`src/rtl/alu_operand_aligner_if.sv`:
```
// Command bus between the ALU stimulus driver and the operand aligner, plus
// the aligned issue port toward the execution core.
interface alu_operand_aligner_if #(
    parameter int WIDTH  = 8,
    parameter int CWIDTH = 4
);
    // Request side. A command is presented whenever inp_valid != 0 and ce = 1;
    // the aligner has no back-pressure, so every such sample is consumed.
    logic              ce;
    logic              mode;
    logic [CWIDTH-1:0] cmd;
    logic [1:0]        inp_valid;
    logic [WIDTH-1:0]  opa;
    logic [WIDTH-1:0]  opb;
    logic              cin;

    // Issue side: issue_valid and err are one-cycle strobes, never both high.
    logic              issue_valid;
    logic              issue_mode;
    logic [CWIDTH-1:0] issue_cmd;
    logic              issue_cin;
    logic [WIDTH-1:0]  issue_opa;
    logic [WIDTH-1:0]  issue_opb;
    logic              err;
    logic              busy;
    logic [1:0]        state_dbg;

    modport master (
        output ce, mode, cmd, inp_valid, opa, opb, cin,
        input  issue_valid, issue_mode, issue_cmd, issue_cin,
               issue_opa, issue_opb, err, busy, state_dbg
    );

    modport slave (
        input  ce, mode, cmd, inp_valid, opa, opb, cin,
        output issue_valid, issue_mode, issue_cmd, issue_cin,
               issue_opa, issue_opb, err, busy, state_dbg
    );
endinterface

```
`src/rtl/alu_operand_aligner.sv`:
```
// Collects operands that may arrive in different cycles and emits one aligned
// operation issue per command, or an error strobe for illegal/timed-out commands.
module alu_operand_aligner #(
    parameter int WIDTH   = 8,
    parameter int CWIDTH  = 4,
    parameter int TIMEOUT = 16
) (
    input  logic                  clk,
    input  logic                  rst,
    alu_operand_aligner_if.slave  bus
);
    typedef enum logic [1:0] {
        S_IDLE   = 2'd0,
        S_WAIT_A = 2'd1,
        S_WAIT_B = 2'd2
    } state_t;

    localparam logic [4:0] TIMEOUT_CNT = 5'(TIMEOUT);

    state_t            r_state;
    state_t            w_next_state;
    logic [4:0]        r_cnt;
    logic [4:0]        w_cnt_next;

    logic [WIDTH-1:0]  r_cap_opa, r_cap_opb, w_cap_opa, w_cap_opb;
    logic [CWIDTH-1:0] r_cap_cmd, w_cap_cmd;
    logic              r_cap_mode, r_cap_cin, w_cap_mode, w_cap_cin;

    logic              r_issue_valid, r_err;
    logic              r_issue_mode, r_issue_cin;
    logic [CWIDTH-1:0] r_issue_cmd;
    logic [WIDTH-1:0]  r_issue_opa, r_issue_opb;

    logic              w_issue, w_err;
    logic              w_iss_mode, w_iss_cin;
    logic [CWIDTH-1:0] w_iss_cmd;
    logic [WIDTH-1:0]  w_iss_opa, w_iss_opb;

    logic              w_need_a, w_need_b, w_illegal;
    logic [31:0]       w_cmd_ext;

    assign w_cmd_ext = 32'(bus.cmd);

    // Operand need of the command on the bus; only consulted in IDLE.
    always_comb begin
        w_need_a  = 1'b0;
        w_need_b  = 1'b0;
        w_illegal = 1'b0;
        if (bus.mode) begin
            case (w_cmd_ext)
                32'd4, 32'd5: w_need_a = 1'b1;
                32'd6, 32'd7: w_need_b = 1'b1;
                32'd0, 32'd1, 32'd2, 32'd3, 32'd8, 32'd9, 32'd10: begin
                    w_need_a = 1'b1;
                    w_need_b = 1'b1;
                end
                default: w_illegal = 1'b1;
            endcase
        end else begin
            case (w_cmd_ext)
                32'd6, 32'd8, 32'd10: w_need_a = 1'b1;
                32'd7, 32'd9, 32'd11: w_need_b = 1'b1;
                32'd0, 32'd1, 32'd2, 32'd3, 32'd4, 32'd5, 32'd12, 32'd13: begin
                    w_need_a = 1'b1;
                    w_need_b = 1'b1;
                end
                default: w_illegal = 1'b1;
            endcase
        end
    end

    always_comb begin
        w_next_state = r_state;
        w_cnt_next   = r_cnt;
        w_issue      = 1'b0;
        w_err        = 1'b0;
        w_iss_opa    = r_cap_opa;
        w_iss_opb    = r_cap_opb;
        w_iss_cmd    = r_cap_cmd;
        w_iss_mode   = r_cap_mode;
        w_iss_cin    = r_cap_cin;
        w_cap_opa    = r_cap_opa;
        w_cap_opb    = r_cap_opb;
        w_cap_cmd    = r_cap_cmd;
        w_cap_mode   = r_cap_mode;
        w_cap_cin    = r_cap_cin;

        case (r_state)
            S_IDLE: begin
                w_iss_cmd  = bus.cmd;
                w_iss_mode = bus.mode;
                w_iss_cin  = bus.cin;
                w_iss_opa  = w_need_a ? bus.opa : '0;
                w_iss_opb  = w_need_b ? bus.opb : '0;
                if (bus.inp_valid != 2'b00) begin
                    if (w_illegal) begin
                        w_err = 1'b1;
                    end else if (w_need_a && w_need_b) begin
                        if (bus.inp_valid == 2'b11) begin
                            w_issue = 1'b1;
                        end else begin
                            // First half of a split command: park it and wait.
                            w_cap_cmd  = bus.cmd;
                            w_cap_mode = bus.mode;
                            w_cap_cin  = bus.cin;
                            w_cap_opa  = bus.inp_valid[0] ? bus.opa : '0;
                            w_cap_opb  = bus.inp_valid[1] ? bus.opb : '0;
                            w_cnt_next = '0;
                            w_next_state = bus.inp_valid[0] ? S_WAIT_B : S_WAIT_A;
                        end
                    end else if ((w_need_a && bus.inp_valid[0]) ||
                                 (w_need_b && bus.inp_valid[1])) begin
                        w_issue = 1'b1;
                    end else begin
                        w_err = 1'b1;
                    end
                end
            end
            S_WAIT_A, S_WAIT_B: begin
                if (r_state == S_WAIT_A) w_iss_opa = bus.opa;
                else                     w_iss_opb = bus.opb;
                if ((r_state == S_WAIT_A) ? bus.inp_valid[0] : bus.inp_valid[1]) begin
                    w_issue = 1'b1;
                end else begin
                    w_cnt_next = r_cnt + 5'd1;
                    // An operand on the last waiting cycle wins over the timeout.
                    if (w_cnt_next == TIMEOUT_CNT) w_err = 1'b1;
                end
                if (w_issue || w_err) begin
                    w_next_state = S_IDLE;
                    w_cnt_next   = '0;
                    w_cap_opa    = '0;
                    w_cap_opb    = '0;
                    w_cap_cmd    = '0;
                    w_cap_mode   = 1'b0;
                    w_cap_cin    = 1'b0;
                end
            end
            default: begin
                w_next_state = S_IDLE;
                w_cnt_next   = '0;
            end
        endcase
    end

    always_ff @(posedge clk or negedge rst) begin
        if (!rst) begin
            r_state <= S_IDLE;
        end else if (bus.ce) begin
            r_state <= w_next_state;
        end
    end

    always_ff @(posedge clk or negedge rst) begin
        if (!rst) begin
            r_cnt         <= '0;
            r_cap_opa     <= '0;
            r_cap_opb     <= '0;
            r_cap_cmd     <= '0;
            r_cap_mode    <= 1'b0;
            r_cap_cin     <= 1'b0;
            r_issue_valid <= 1'b0;
            r_err         <= 1'b0;
            r_issue_mode  <= 1'b0;
            r_issue_cin   <= 1'b0;
            r_issue_cmd   <= '0;
            r_issue_opa   <= '0;
            r_issue_opb   <= '0;
        end else if (!bus.ce) begin
            r_issue_valid <= 1'b0;
            r_err         <= 1'b0;
        end else begin
            r_cnt         <= w_cnt_next;
            r_cap_opa     <= w_cap_opa;
            r_cap_opb     <= w_cap_opb;
            r_cap_cmd     <= w_cap_cmd;
            r_cap_mode    <= w_cap_mode;
            r_cap_cin     <= w_cap_cin;
            r_issue_valid <= w_issue;
            r_err         <= w_err;
            if (w_issue) begin
                r_issue_mode <= w_iss_mode;
                r_issue_cin  <= w_iss_cin;
                r_issue_cmd  <= w_iss_cmd;
                r_issue_opa  <= w_iss_opa;
                r_issue_opb  <= w_iss_opb;
            end
        end
    end

    assign bus.issue_valid = r_issue_valid;
    assign bus.err         = r_err;
    assign bus.issue_mode  = r_issue_mode;
    assign bus.issue_cin   = r_issue_cin;
    assign bus.issue_cmd   = r_issue_cmd;
    assign bus.issue_opa   = r_issue_opa;
    assign bus.issue_opb   = r_issue_opb;
    assign bus.busy        = (r_state != S_IDLE);
    assign bus.state_dbg   = r_state;
endmodule
```
`src/flat_wrapper.sv`:
```
// flat-port wrapper written by rule: the top's interface ports become plain ports
module alu_operand_aligner_flat 
#(
    parameter int WIDTH   = 8,
    parameter int CWIDTH  = 4,
    parameter int TIMEOUT = 16
)
  (clk, rst, bus_ce, bus_mode, bus_cmd, bus_inp_valid, bus_opa, bus_opb, bus_cin, bus_issue_valid, bus_issue_mode, bus_issue_cmd, bus_issue_cin, bus_issue_opa, bus_issue_opb, bus_err, bus_busy, bus_state_dbg);
  alu_operand_aligner_if #(.WIDTH(WIDTH), .CWIDTH(CWIDTH)) bus_i ();
  input  logic clk;
  input  logic rst;
  input wire logic [$bits(bus_i.ce)-1:0] bus_ce;
  input wire logic [$bits(bus_i.mode)-1:0] bus_mode;
  input wire logic [$bits(bus_i.cmd)-1:0] bus_cmd;
  input wire logic [$bits(bus_i.inp_valid)-1:0] bus_inp_valid;
  input wire logic [$bits(bus_i.opa)-1:0] bus_opa;
  input wire logic [$bits(bus_i.opb)-1:0] bus_opb;
  input wire logic [$bits(bus_i.cin)-1:0] bus_cin;
  output wire logic [$bits(bus_i.issue_valid)-1:0] bus_issue_valid;
  output wire logic [$bits(bus_i.issue_mode)-1:0] bus_issue_mode;
  output wire logic [$bits(bus_i.issue_cmd)-1:0] bus_issue_cmd;
  output wire logic [$bits(bus_i.issue_cin)-1:0] bus_issue_cin;
  output wire logic [$bits(bus_i.issue_opa)-1:0] bus_issue_opa;
  output wire logic [$bits(bus_i.issue_opb)-1:0] bus_issue_opb;
  output wire logic [$bits(bus_i.err)-1:0] bus_err;
  output wire logic [$bits(bus_i.busy)-1:0] bus_busy;
  output wire logic [$bits(bus_i.state_dbg)-1:0] bus_state_dbg;
  assign bus_i.ce = bus_ce;
  assign bus_i.mode = bus_mode;
  assign bus_i.cmd = bus_cmd;
  assign bus_i.inp_valid = bus_inp_valid;
  assign bus_i.opa = bus_opa;
  assign bus_i.opb = bus_opb;
  assign bus_i.cin = bus_cin;
  assign bus_issue_valid = bus_i.issue_valid;
  assign bus_issue_mode = bus_i.issue_mode;
  assign bus_issue_cmd = bus_i.issue_cmd;
  assign bus_issue_cin = bus_i.issue_cin;
  assign bus_issue_opa = bus_i.issue_opa;
  assign bus_issue_opb = bus_i.issue_opb;
  assign bus_err = bus_i.err;
  assign bus_busy = bus_i.busy;
  assign bus_state_dbg = bus_i.state_dbg;
  alu_operand_aligner #(.WIDTH(WIDTH), .CWIDTH(CWIDTH), .TIMEOUT(TIMEOUT)) u_core (.clk(clk), .rst(rst), .bus(bus_i));
endmodule
```
`config.mk`:
```
export PLATFORM = asap7
export DESIGN_NAME = alu_operand_aligner_flat
export DESIGN_NICKNAME = d
export VERILOG_FILES = /design/src/rtl/alu_operand_aligner_if.sv /design/src/rtl/alu_operand_aligner.sv /design/src/flat_wrapper.sv
export SDC_FILE = /design/constraint.sdc
export NUM_CORES = 1
export LEC_CHECK = 0
export ABC_CLOCK_PERIOD_IN_PS = 419
export BUFFER_PORTS_ARGS = -buffer_cell BUFx4_ASAP7_75t_R
export CAP_MARGIN = 10
export CORE_ASPECT_RATIO = 1.4
export CORE_MARGIN = 1.5
export CORE_UTILIZATION = 50
export CORNER = BC
export DETAILED_ROUTE_END_ITERATION = 10
export PLACE_DENSITY = 0.84
export SLEW_MARGIN = 15
export SYNTH_ARGS = -nofsm -noshare
export SYNTH_HDL_FRONTEND = slang
export SYNTH_SLANG_ARGS = --single-unit
```
`constraint.sdc`:
```
# times in ps, capacitances in fF
create_clock -name clk -period 419 [get_ports clk]
set_clock_uncertainty 20 [all_clocks]
set_input_delay 62.85 -clock clk [delete_from_list [all_inputs] [get_ports clk]]
set_output_delay 62.85 -clock clk [all_outputs]
set_load 1 [all_outputs]
```
* Yosys cells after proc, flatten, opt, wreduce, memory -nomap -nowiden
Index checks and enable logic that the tools add are counted.
Operators by class: eq/ne operators 23, reduce and logical (&&, ||, !) cells 21, mux-type cells 81, add/sub/neg operators 1
Operators by type and width (count):
- $mux W8 | 15
- $pmux W8 S2 | 4
- $mux W1 | 37
- $reduce_or A11 Y1 | 3
- $logic_not A32 Y1 | 1
- $mux W5 | 6
- $eq A4 B4 Y1 const B | 6
- $mux W4 | 6
- $reduce_or A9 Y1 | 2
- $eq A4 B3 Y1 const B | 4
- $reduce_or A14 Y1 | 1
- $mux W2 | 6
- $reduce_and A6 Y1 | 2
- $pmux W5 S2 | 1
- $eq A4 B2 Y1 const B | 2
- $pmux W1 S2 | 4
- $pmux W4 S2 | 1
- $reduce_and A7 Y1 | 1
- $ne A2 B1 Y1 const B | 3
- $reduce_bool A2 Y1 | 3
- $add A5 B1 Y5 const B | 1
- $eq A5 B5 Y1 const B | 1
- $eq A2 B2 Y1 const B | 2
- $eq A4 B1 Y1 const B | 1
- 9 further kinds | 13
Storage, ports and cells: output and inout bits 27, flip-flop bits (word level) 53

* Logic depth before layout (Yosys ltp)
Gate-level depths: netlist (run 1).
depth in word-level cells 12, depth in mapped cells 10

* Worst setup path after synthesis (run 1)
Ideal clock, no wire load.
path type input to register, from input port bus_cmd[0], to register u_core.r_cap_opa[3], library setup time 14.6 ps, setup slack 155.8 ps, arrival 228.6 ps, required time 384.4 ps, cell stages on the path 10, path through BUFx3 > AND2x2 > OA21x2 > OAI21x1 > OA211x2 > BUFx6f > OA21x2 > BUFx6f > AND3x1 > AO21x2
On the way: longest elaborated chain between the ends 7, elaborated cells on any way between the ends 33, those cells by class 15 x eq/ne; 9 x mux; 9 x reduce/logical
RTL lines:
- start, declared | RTL line flat_wrapper.sv:14 | input wire logic [$bits(bus_i.cmd)-1:0] bus_cmd;
- $logic_not A32 Y1 (tied with other cells) | RTL line alu_operand_aligner.sv:50, alu_operand_aligner.sv:60
- $reduce_or A11 Y1 (no source line) / $reduce_or A9 Y1 (equally long branches)
- $mux W1, on equally long branches | RTL line alu_operand_aligner.sv:60, alu_operand_aligner.sv:50
- $mux W1 | RTL line alu_operand_aligner.sv:49 | if (bus.mode) begin
- $logic_and A1 B1 Y1 | RTL line alu_operand_aligner.sv:98 | end else if (w_need_a && w_need_b) begin
- $ne A2 B1 Y1 (no source line)
- $reduce_and A7 Y1 (no source line) (*)
- end signal, assigned | RTL line alu_operand_aligner.sv:174 | r_cap_opa <= w_cap_opa;
- end, declared | RTL line alu_operand_aligner.sv:25 | logic [WIDTH-1:0] r_cap_opa, r_cap_opb, w_cap_opa, w_cap_opb;
Every way passes the cells marked *; elsewhere a longest branch is shown, timed or not. A chain may end at the register's enable or synchronous reset.

* Worst setup path after layout (run 1)
from register u_core.r_state[1] (netlist: u_core.bus.state_dbg[1]), to register u_core.r_cap_cmd[1]
On the way: longest elaborated chain between the ends 7, elaborated cells on any way between the ends 18, those cells by class 7 x eq/ne; 6 x mux; 5 x reduce/logical
RTL lines:
- start, declared | RTL line alu_operand_aligner.sv:20 | state_t r_state;
- start signal, assigned | RTL line alu_operand_aligner.sv:150 | r_state <= w_next_state;
- $eq A2 B1 Y1 | RTL line alu_operand_aligner.sv:88, alu_operand_aligner.sv:122
- $mux W1 (2 in a row) | RTL line alu_operand_aligner.sv:122 | if ((r_state == S_WAIT_A) ? bus.inp_valid[0] : bus.inp_valid[1]) begin
- $mux W1 | RTL line alu_operand_aligner.sv:88 | case (r_state)
- $logic_or A1 B1 Y1 | RTL line alu_operand_aligner.sv:129 | if (w_issue || w_err) begin
- $ne A2 B1 Y1 (no source line)
- $reduce_and A7 Y1 (no source line)
- end signal, assigned | RTL line alu_operand_aligner.sv:176 | r_cap_cmd <= w_cap_cmd;
- end, declared | RTL line alu_operand_aligner.sv:26 | logic [CWIDTH-1:0] r_cap_cmd, w_cap_cmd;
Several ways; a longest one is shown, not always the timed one. The select of a mux whose other input is x is not followed.

==> results of run 1 <==
## cell families (layout without fill, tap and decap cells)
family,after synthesis,count (layout),share of synthesized area [%]
flip-flops,53,53,44.5
XOR/XNOR,3,3,1.07
AO/OA/AOI/OAI,104,104,25.1
buffers and inverters,87,127,11.9
other,1,53,0.0969
AND/OR/NAND/NOR,86,86,17.4
## worst max-delay path by stage
stage	start	to	slack (ps)	cells past startpoint
after floorplan	bus_cmd[0]	u_core.r_cap_opa[3]	156	10
after global placement	u_core.bus.state_dbg[1]	u_core.r_cap_cmd[0]	93	7
after detailed placement	u_core.bus.state_dbg[1]	u_core.r_cap_cmd[1]	90	7
after CTS	u_core.bus.state_dbg[1]	u_core.r_cap_cmd[1]	86	7
after global routing	u_core.bus.state_dbg[1]	u_core.r_cap_mode	75	7
final	u_core.bus.state_dbg[1]	u_core.r_cap_cmd[1]	86	7
## metal layers
layer  global-route usage (%)  vias up  part of all wire (%)
M5                       2.07        0                   4.0
M6                          0        0                     0
M1                          -     1224                     -
M2                       13.5     1678                    34
M7                          0        -                     0
M3                       14.9      169                    53
M4                       2.08       35                   9.0
## worst max-delay path, stage by stage (launching register included)
cell	delay, ps
DFFASRHQNx1	88
INVx2	24
NAND2x1	16
OA22x2	29
OA211x2	35
INVx3	15
AO21x1	58
AO32x1	34
## layout make-up
| type | count | area share (%) |
|---|---|---|
| repair buffers | 53 | 10.1 |
| inverters | 67 | 5.70 |
| tie cells | 53 | 4.32 |
| flip-flops and latches | 53 | 37.4 |
| multi-input cells | 193 | 36.6 |
| well taps | 82 | 4.45 |
| clock buffers | 7 | 1.41 |
## power breakdown
group          switching, mW  leakage, nW  internal, mW
registers             0.0676         5.98         0.280
clock network         0.0576        0.576        0.0427
logic                  0.193         20.3         0.224
total                  0.319         26.9         0.546
## through the flow
step                utilization (%)  setup WS (ps)  instance area [µm²]  std cells  hold WS (ps)
global route                   60.7           75.2                 53.7        508          12.3
global placement               59.8           92.5                 52.9        501          18.8
finish                         60.7           85.7                 53.7        508          6.51
CTS                            60.7           86.2                 53.7        508          12.3
detailed placement             59.8           89.8                 52.9        501          18.9
floorplan                         -            156                 47.4        386          16.9
## cell usage in the layout, fill, tap and decap left out, types with 7 or more instances in the layout
| master | synthesis | final |
|---|---|---|
| AND2x2 | 12 | 12 |
| AO32x1 | 7 | 7 |
| OA211x2 | 19 | 19 |
| AOI21x1 | 22 | 22 |
| BUFx4 | 0 | 58 |
| INVx1 | 63 | 63 |
| OA21x2 | 15 | 15 |
| TIEHIx1 | 1 | 53 |
| OR2x2 | 16 | 16 |
| AO21x2 | 9 | 9 |
| AO21x1 | 20 | 20 |
| NAND2x1 | 12 | 12 |
| NOR2x1 | 8 | 8 |
| DFFASRHQNx1 | 53 | 53 |
| OAI21x1 | 7 | 7 |
| AND3x1 | 31 | 31 |
## state kept, by name, summed over array words and instances (netlist names)
signal	flops
u_core.bus.issue_cin	1
u_core.bus.issue_mode	1
u_core.bus.issue_cmd	4
u_core.r_cnt	5
u_core.bus.issue_opb	8
u_core.r_cap_opa	8
u_core.bus.issue_opa	8
u_core.r_cap_cmd	4
u_core.bus.state_dbg	2
u_core.r_cap_cin	1
u_core.bus.err	1
u_core.r_cap_mode	1
u_core.bus.issue_valid	1
u_core.r_cap_opb	8
==> impl_metrics.csv, run 1 <==
group,metric,value,unit
status,outcome,"complete, no violations",
floorplanning,start_util,51.0,%
logic_synthesis,ys_top_cells_by_area,"DFFASRHQNx1 (44%), INVx1 (6.1%), AND3x1 (6.0%), AOI21x1 (5.7%), OA211x2 (4.9%)",
clock_tree,ctsHoldBuffers,0,
final_layout,post_route_cells_drive_above_1_share,33.3,%
final_layout,diodes,0,
worst_setup_path,worstPathRequired,431,ps
floorplanning,fp.dieW,11.0,µm
logic_synthesis,avgSynthCellArea,0.135,µm²
floorplanning,boundaryPins,54,
pwr,p_total,0.865,mW
placed_design,hpwl,639,µm
detailed_routing,routed-wl-m4,76,µm
timing,setup_tns,0,ps
pwr,power_density,16100,nW/µm²
job,drv_cap,0,
timing,hold_viol,0,
detailed_routing,vias,3106,
logic_synthesis,yosysWarningCount,1,
detailed_routing,drtAntennaViolNets,0,
timing,tightest_slew,115,ps
grt,grt_max_degree,54,
worst_setup_path,rrSetupSlack,86,ps
worst_setup_path,cp.arrival,346,ps
worst_setup_path,crit_fanout,21,
placed_design,portBuffers,53,
logic_synthesis,synth_top_area_cell,"DFFASRHQNx1",
logic_synthesis,yosysMostFrequentCell,"INVx1",
floorplanning,core-area,88.5,µm²
grt,groute.usage.overall,6.70,%
grt,grt_pass1_wl,1.39,mm
timing,setup_viol,0,
floorplanning,row_count,41,
clock_tree,post-cts-setup-buffer-count,0,
worst_setup_path,cp-end-kind,"register",
final_layout,fillers,488,
worst_setup_path,path_class,"register to register",
grt,grt_overflow_total,0,
detailed_routing,drc_errors,0,
final_layout,fin_nets,453,
clock_tree,cts_tree,"built",
logic_synthesis,postSynthCellCount,334,
clock_tree,clockBufferDepth,2,
clock_tree,cts_buffers,5,
clock_tree,cts_root_buffer,"BUFx4",
timing,post-route-min-period,333,ps
final_layout,multiInputGateArea,19.7,µm²
logic_synthesis,synth-async-reset-ratio,100,%
worst_setup_path,timing.rr.end,"u_core.r_cap_cmd[1]",
clock_tree,cts_resized,0,
final_layout,ff_latch_area,20.1,µm²
timing,achievable-frequency,3000,MHz
worst_setup_path,worst_setup_path_start_kind,"register",
worst_setup_path,ff2ff_path_depth,7,
timing,rsz0062_at_grt,"false",
clock_tree,htreeDepth,2,
logic_synthesis,seq_area_frac_synth,44.5,%
logic_synthesis,ys.flop_type,"DFFASRHQNx1",
logic_synthesis,yosysUniqueCellTypes,34,
detailed_routing,route.m3.wl,446,µm
clock_tree,clkSinkCount,53,
detailed_routing,drt_iter0_drc,87,
logic_synthesis,ys_ff_latch,53,
clock_tree,clk_pin_slew,23,ps
detailed_routing,viasPerCell,6.11,
logic_synthesis,synth_top_area_share,44.5,%
worst_setup_path,r2r-start,"u_core.bus.state_dbg[1]",
detailed_routing,dr.pass1.iters,6,
detailed_routing,wl_m2,284,µm
final_layout,syn2layout_area_growth,18.9,%
floorplanning,fp.dieArea,157,µm²
grt,first_global_vias,2984,
logic_synthesis,syn_area,45.2,µm²
clock_tree,clk_latency,44,ps
timing,max_slew_margin,64.0,%
timing,timing.final.crit_share,79.5,%
pwr,irDropWorstVdd,3950,µV
floorplanning,die_y,14.2,µm
timing,slew_violations,0,
pwr,p_leak,26.9,nW
detailed_routing,wl_per_cell,1.66,µm
placed_design,place.gp.congestion,0.513,
logic_synthesis,synth_commonest_cells,"INVx1 (63), DFFASRHQNx1 (53), AND3x1 (31)",
detailed_routing,routed_wl,842,µm
worst_hold_path,hold_class,"input port to async pin",
No activity file was read; power rests on OpenSTA's default activity.
==> inputs of run 2 (changes only) <==
Settings changed: ABC_CLOCK_PERIOD_IN_PS 419 to 320.
Clock period 419 ps to 320 ps, I/O delays scaled along.
==> impl_metrics.csv, run 2 (synthesis results as in run 1) <==
group,metric,value,unit
floorplanning,fp.dieArea,157,µm²
worst_setup_path,cp-end-kind,"register",
timing,setup_viol,0,
detailed_routing,route.m3.wl,483,µm
final_layout,syn2layout_area_growth,20.1,%
detailed_routing,wl_m2,294,µm
grt,grt_overflow_total,0,
clock_tree,cts_tree,"built",
worst_setup_path,critical-path-slowest-cell,"DFFASRHQNx1",
worst_setup_path,worst_setup_path_start_kind,"register",
clock_tree,clockBufferDepth,2,
timing,rsz0062_at_grt,"false",
worst_setup_path,path_class,"register to register",
floorplanning,start_util,51.0,%
detailed_routing,vias,3300,
grt,grt_pass1_wl,1.41,mm
timing,achievable-frequency,3370,MHz
worst_setup_path,cp.arrival,307,ps
worst_setup_path,critPathMaxStageDelay,69,ps
clock_tree,clkSinkCount,53,
worst_setup_path,path_cells,"AND2x4, INVx6, OA21x2, OA211x2, INVx3, AO21x1, BUFx6f, AO21x2",
final_layout,diodes,0,
detailed_routing,routed-wl-m4,74,µm
final_layout,post_route_cells_drive_above_1_share,34.3,%
clock_tree,cts_resized,0,
detailed_routing,wl_per_cell,1.73,µm
status,outcome,"complete, no violations",
pwr,power_density,21200,nW/µm²
timing,slew_violations,0,
detailed_routing,drtAntennaViolNets,0,
pwr,p_leak,27.4,nW
grt,groute.usage.overall,6.94,%
detailed_routing,drt_iter0_drc,87,
detailed_routing,drc_errors,0,
timing,setup_tns,0,ps
detailed_routing,viasPerCell,6.42,
detailed_routing,dr.pass1.iters,2,
timing,tightest_slew,104,ps
floorplanning,row_count,41,
timing,post-route-min-period,297,ps
final_layout,final_common_cell,"INVx1",
final_layout,fin_nets,459,
timing,max_slew_margin,67.6,%
clock_tree,cts_root_buffer,"BUFx4",
floorplanning,fp.dieW,11.0,µm
clock_tree,clk_pin_slew,21,ps
detailed_routing,routed_wl,891,µm
pwr,irDropWorstVdd,5090,µV
floorplanning,die_y,14.2,µm
placed_design,place.gp.congestion,0.537,
grt,grt_max_degree,54,
timing,hold_viol,0,
timing,timing.final.crit_share,92.7,%
worst_setup_path,worstPathRequired,331,ps
worst_hold_path,hold_class,"input port to register",
final_layout,fin_util,61.3,%
clock_tree,htreeDepth,2,
job,drv_cap,0,
floorplanning,core-area,88.5,µm²
clock_tree,post-cts-setup-buffer-count,0,
clock_tree,ctsHoldBuffers,1,
grt,first_global_vias,3003,
clock_tree,clk_latency,44,ps
placed_design,portBuffers,53,
final_layout,final_cell_mix,"INVx1 (63), BUFx4 (58), DFFASRHQNx1 (53), TIEHIx1 (53), AND3x1 (31)",
worst_setup_path,crit_fanout,16,
floorplanning,boundaryPins,54,
clock_tree,cts_buffers,5,
placed_design,hpwl,658,µm
==> run 2: per-layer routing <==
layer / part of all wire (%) / GRT usage [%] / vias to the layer above
M4: 8.3 / 1.90 / 41
M6: 0 / 0 / 0
M2: 33 / 13.5 / 1814
M1: - / - / 1236
M7: 0 / 0 / -
M3: 54 / 15.7 / 209
M5: 4.4 / 2.55 / 0
==> run 2: worst paths after layout <==
check / startpoint / endpoint / slack (ps) / cells after the start
hold / removal: bus_inp_valid[0] / u_core.bus.state_dbg[0] / 5 / 3
min in group asynchronous: rst / u_core.r_cap_cmd[3] / 10 / 2
max in group asynchronous: rst / u_core.r_cap_opb[2] / 244 / 2
setup / recovery: u_core.bus.state_dbg[0] / u_core.r_cap_opb[5] / 23 / 8
hold reg to reg: u_core.r_cap_cin / u_core.r_cap_cin / 19 / 1
setup reg to reg: u_core.bus.state_dbg[0] / u_core.r_cap_opb[5] / 23 / 8
==> run 2: cell type report <==
class	instances	area [µm²]
flip-flops and latches	53	20.1
fillers	493	34.2
well taps	82	2.39
clock buffers	7	0.758
repair buffers	59	5.96
inverters	67	3.06
tie cells	53	2.32
multi-input cells	193	19.7
==> run 2: where the power goes <==
part / internal [mW] / switching [mW]
Combinational: 0.300 / 0.271
Sequential: 0.366 / 0.0773
Clock: 0.0559 / 0.0764
Total: 0.722 / 0.425
==> run 2: metrics by stage <==
| stage | hold WS (ps) | instances | power (mW) | setup WS (ps) | instance area [µm²] |
|---|---|---|---|---|---|
| finish | 5.38 | 514 | 1.15 | 23.4 | 54.3 |
| global route | 4.58 | 514 | 1.19 | 16.4 | 54.3 |
| detailed placement | 18.7 | 505 | 1.02 | 16.7 | 53.3 |
| floorplan | 11.1 | 386 | 0.873 | 71.6 | 47.4 |
| global placement | 18.3 | 505 | 1.01 | 21.9 | 53.3 |
| CTS | 1.26 | 513 | 1.15 | 28.9 | 54.2 |
==> run 2: critical path: cells and delay by family (launching register included) <==
family	cells	cell delay, ps
DFF	1	69
AOI/OAI and AO/OA	4	102
and+or+nand+nor	1	32
buffers and inverters	3	49
==> inputs of run 3 (changes only) <==
Settings changed: ABC_CLOCK_PERIOD_IN_PS 320 to 250, PLACE_DENSITY 0.84 to 0.87, REMOVE_ABC_BUFFERS set to 1.
Clock period 320 ps to 250 ps, I/O delays scaled along.
==> impl_metrics.csv, run 3 (synthesis results as in run 1) <==
group,metric,value,unit
worst_hold_path,hold_class,"input port to async pin",
final_layout,final_cell_area,58.0,µm²
placed_design,pre_cts_slack,-1.68,ps
worst_setup_path,cp-end-kind,"register",
clock_tree,clk_latency,45,ps
worst_setup_path,path_class,"register to register",
worst_setup_path,timing.rr.end,"u_core.r_cap_mode",
timing,slew_violations,0,
grt,grt_max_degree,54,
pwr,irDropWorstVdd,6700,µV
worst_setup_path,ff2ff_path_depth,8,
timing,setup_tns,0,ps
detailed_routing,vias,3441,
job,drv_cap,0,
clock_tree,clk_pin_slew,22,ps
detailed_routing,wl_per_cell,1.62,µm
timing,timing.final.crit_share,97.5,%
final_layout,post_route_cells_drive_above_1_share,40.1,%
detailed_routing,routed-wl-m4,82,µm
detailed_routing,dr.pass1.iters,2,
status,violations,"negative hold slack",
worst_setup_path,worst-path-stages,8,
worst_setup_path,critPathTopFamily,"compound AO/OA/AOI/OAI gates",
timing,achievable-frequency,4100,MHz
timing,holdWs,-3.00,ps
final_layout,fin_util,65.5,%
timing,post-route-min-period,244,ps
floorplanning,start_util,51.0,%
worst_setup_path,critical-path-slowest-cell,"DFFASRHQNx1",
final_layout,final_cell_mix,"INVx1 (63), BUFx4 (58), DFFASRHQNx1 (53), TIEHIx1 (53), AND3x1 (31)",
detailed_routing,drc_errors,0,
floorplanning,boundaryPins,54,
worst_setup_path,r2r-start,"u_core.bus.state_dbg[0]",
worst_setup_path,critPathMaxStageDelay,59,ps
timing,rsz0062_at_grt,"true",
clock_tree,clockBufferDepth,2,
worst_setup_path,rrSetupSlack,6,ps
clock_tree,cts_tree,"built",
pwr,power_density,26600,nW/µm²
clock_tree,clkSinkCount,53,
status,outcome,"complete, but fails checks",
final_layout,syn2layout_area_growth,28.4,%
worst_setup_path,path_cells,"INVx2, NAND2x1, OA22x2, OA211x2, INVx3, AO21x1, BUFx6f, AO32x1",
detailed_routing,drtAntennaViolNets,0,
grt,grt_overflow_total,0,
worst_setup_path,crit_end,"u_core.r_cap_mode",
pwr,p_leak,30.8,nW
placed_design,placed_area,55.3,µm²
clock_tree,cts_buffers,5,
detailed_routing,wl_m2,279,µm
grt,grt_pass1_wl,1.46,mm
placed_design,dp.cells,523,
detailed_routing,routed_wl,903,µm
detailed_routing,route.m3.wl,504,µm
floorplanning,fp.dieW,11.0,µm
timing,fin_ws,6.32,ps
worst_setup_path,worst-path-buf-inv,3,
final_layout,layout.cells.non_filler,556,
floorplanning,core-area,88.5,µm²
detailed_routing,drt_iter0_drc,76,
detailed_routing,viasPerCell,6.19,
worst_setup_path,worstPathRequired,261,ps
final_layout,final_common_cell,"INVx1",
floorplanning,die_y,14.2,µm
timing,hold_viol,5,
final_layout,diodes,0,
worst_setup_path,worst_setup_path_start_kind,"register",
grt,groute.usage.overall,7.05,%
pwr,p_total,1.54,mW
clock_tree,htreeDepth,2,
grt,first_global_vias,3268,
floorplanning,row_count,41,
clock_tree,cts_root_buffer,"BUFx4",
timing,setup_viol,0,
timing,tightest_slew,95.5,ps
placed_design,place.gp.congestion,0.527,
worst_setup_path,crit_fanout,9,
worst_setup_path,cp.arrival,254,ps
placed_design,hpwl,681,µm
worst_setup_path,startpoint,"u_core.bus.state_dbg[0]",
final_layout,fin_nets,500,
placed_design,portBuffers,53,
floorplanning,fp.dieArea,157,µm²
timing,max_slew_margin,70.2,%
[run 3: final cells by class]
type	instances	area [µm²]
Inverter	67	3.06
Tie cell	53	2.32
Clock inverter	1	0.0729
Tap cell	82	2.39
Sequential cell	53	20.1
Clock buffer	7	0.758
Timing Repair Buffer	99	9.52
Fill cell	473	30.5
Multi-Input combinational cell	194	19.8
[run 3: what timing repair did]
item                       CTS  global route
setup buffers                1             1
hold endpoints to repair    71             3
gates resized for setup      0             0
hold buffers                19             3
gates cloned                 0             1
setup endpoints to repair    6            16
[run 3: where the power goes]
| group | total [mW] | internal [mW] | switching, mW |
|---|---|---|---|
| Combinational | 0.805 | 0.438 | 0.367 |
| Clock | 0.175 | 0.0736 | 0.101 |
| Sequential | 0.562 | 0.469 | 0.0930 |
| Total | 1.54 | 0.980 | 0.562 |
[run 3: worst min path at each step]
stage                                 from                     end  slack [ps]  depth (start not counted)
after floorplan                        rst          u_core.bus.err         0.6                          0
after global routing                   rst  u_core.bus.issue_valid         0.2                          2
final                                  rst  u_core.bus.issue_valid          -3                          2
after CTS                       bus_opb[1]     u_core.r_cap_opb[1]        0.05                          3
after detailed placement   u_core.r_cnt[4]         u_core.r_cnt[4]          19                          1
after global placement    u_core.r_cap_cin        u_core.r_cap_cin          18                          1
[run 3: routing by layer]
metal,global-route usage [%],share of wire (%),up-vias
M2,13.9,31,1840
M7,0,0,-
M4,1.55,9.1,36
M5,2.57,4.0,0
M3,16.1,56,244
M1,-,-,1321
M6,0,0,0
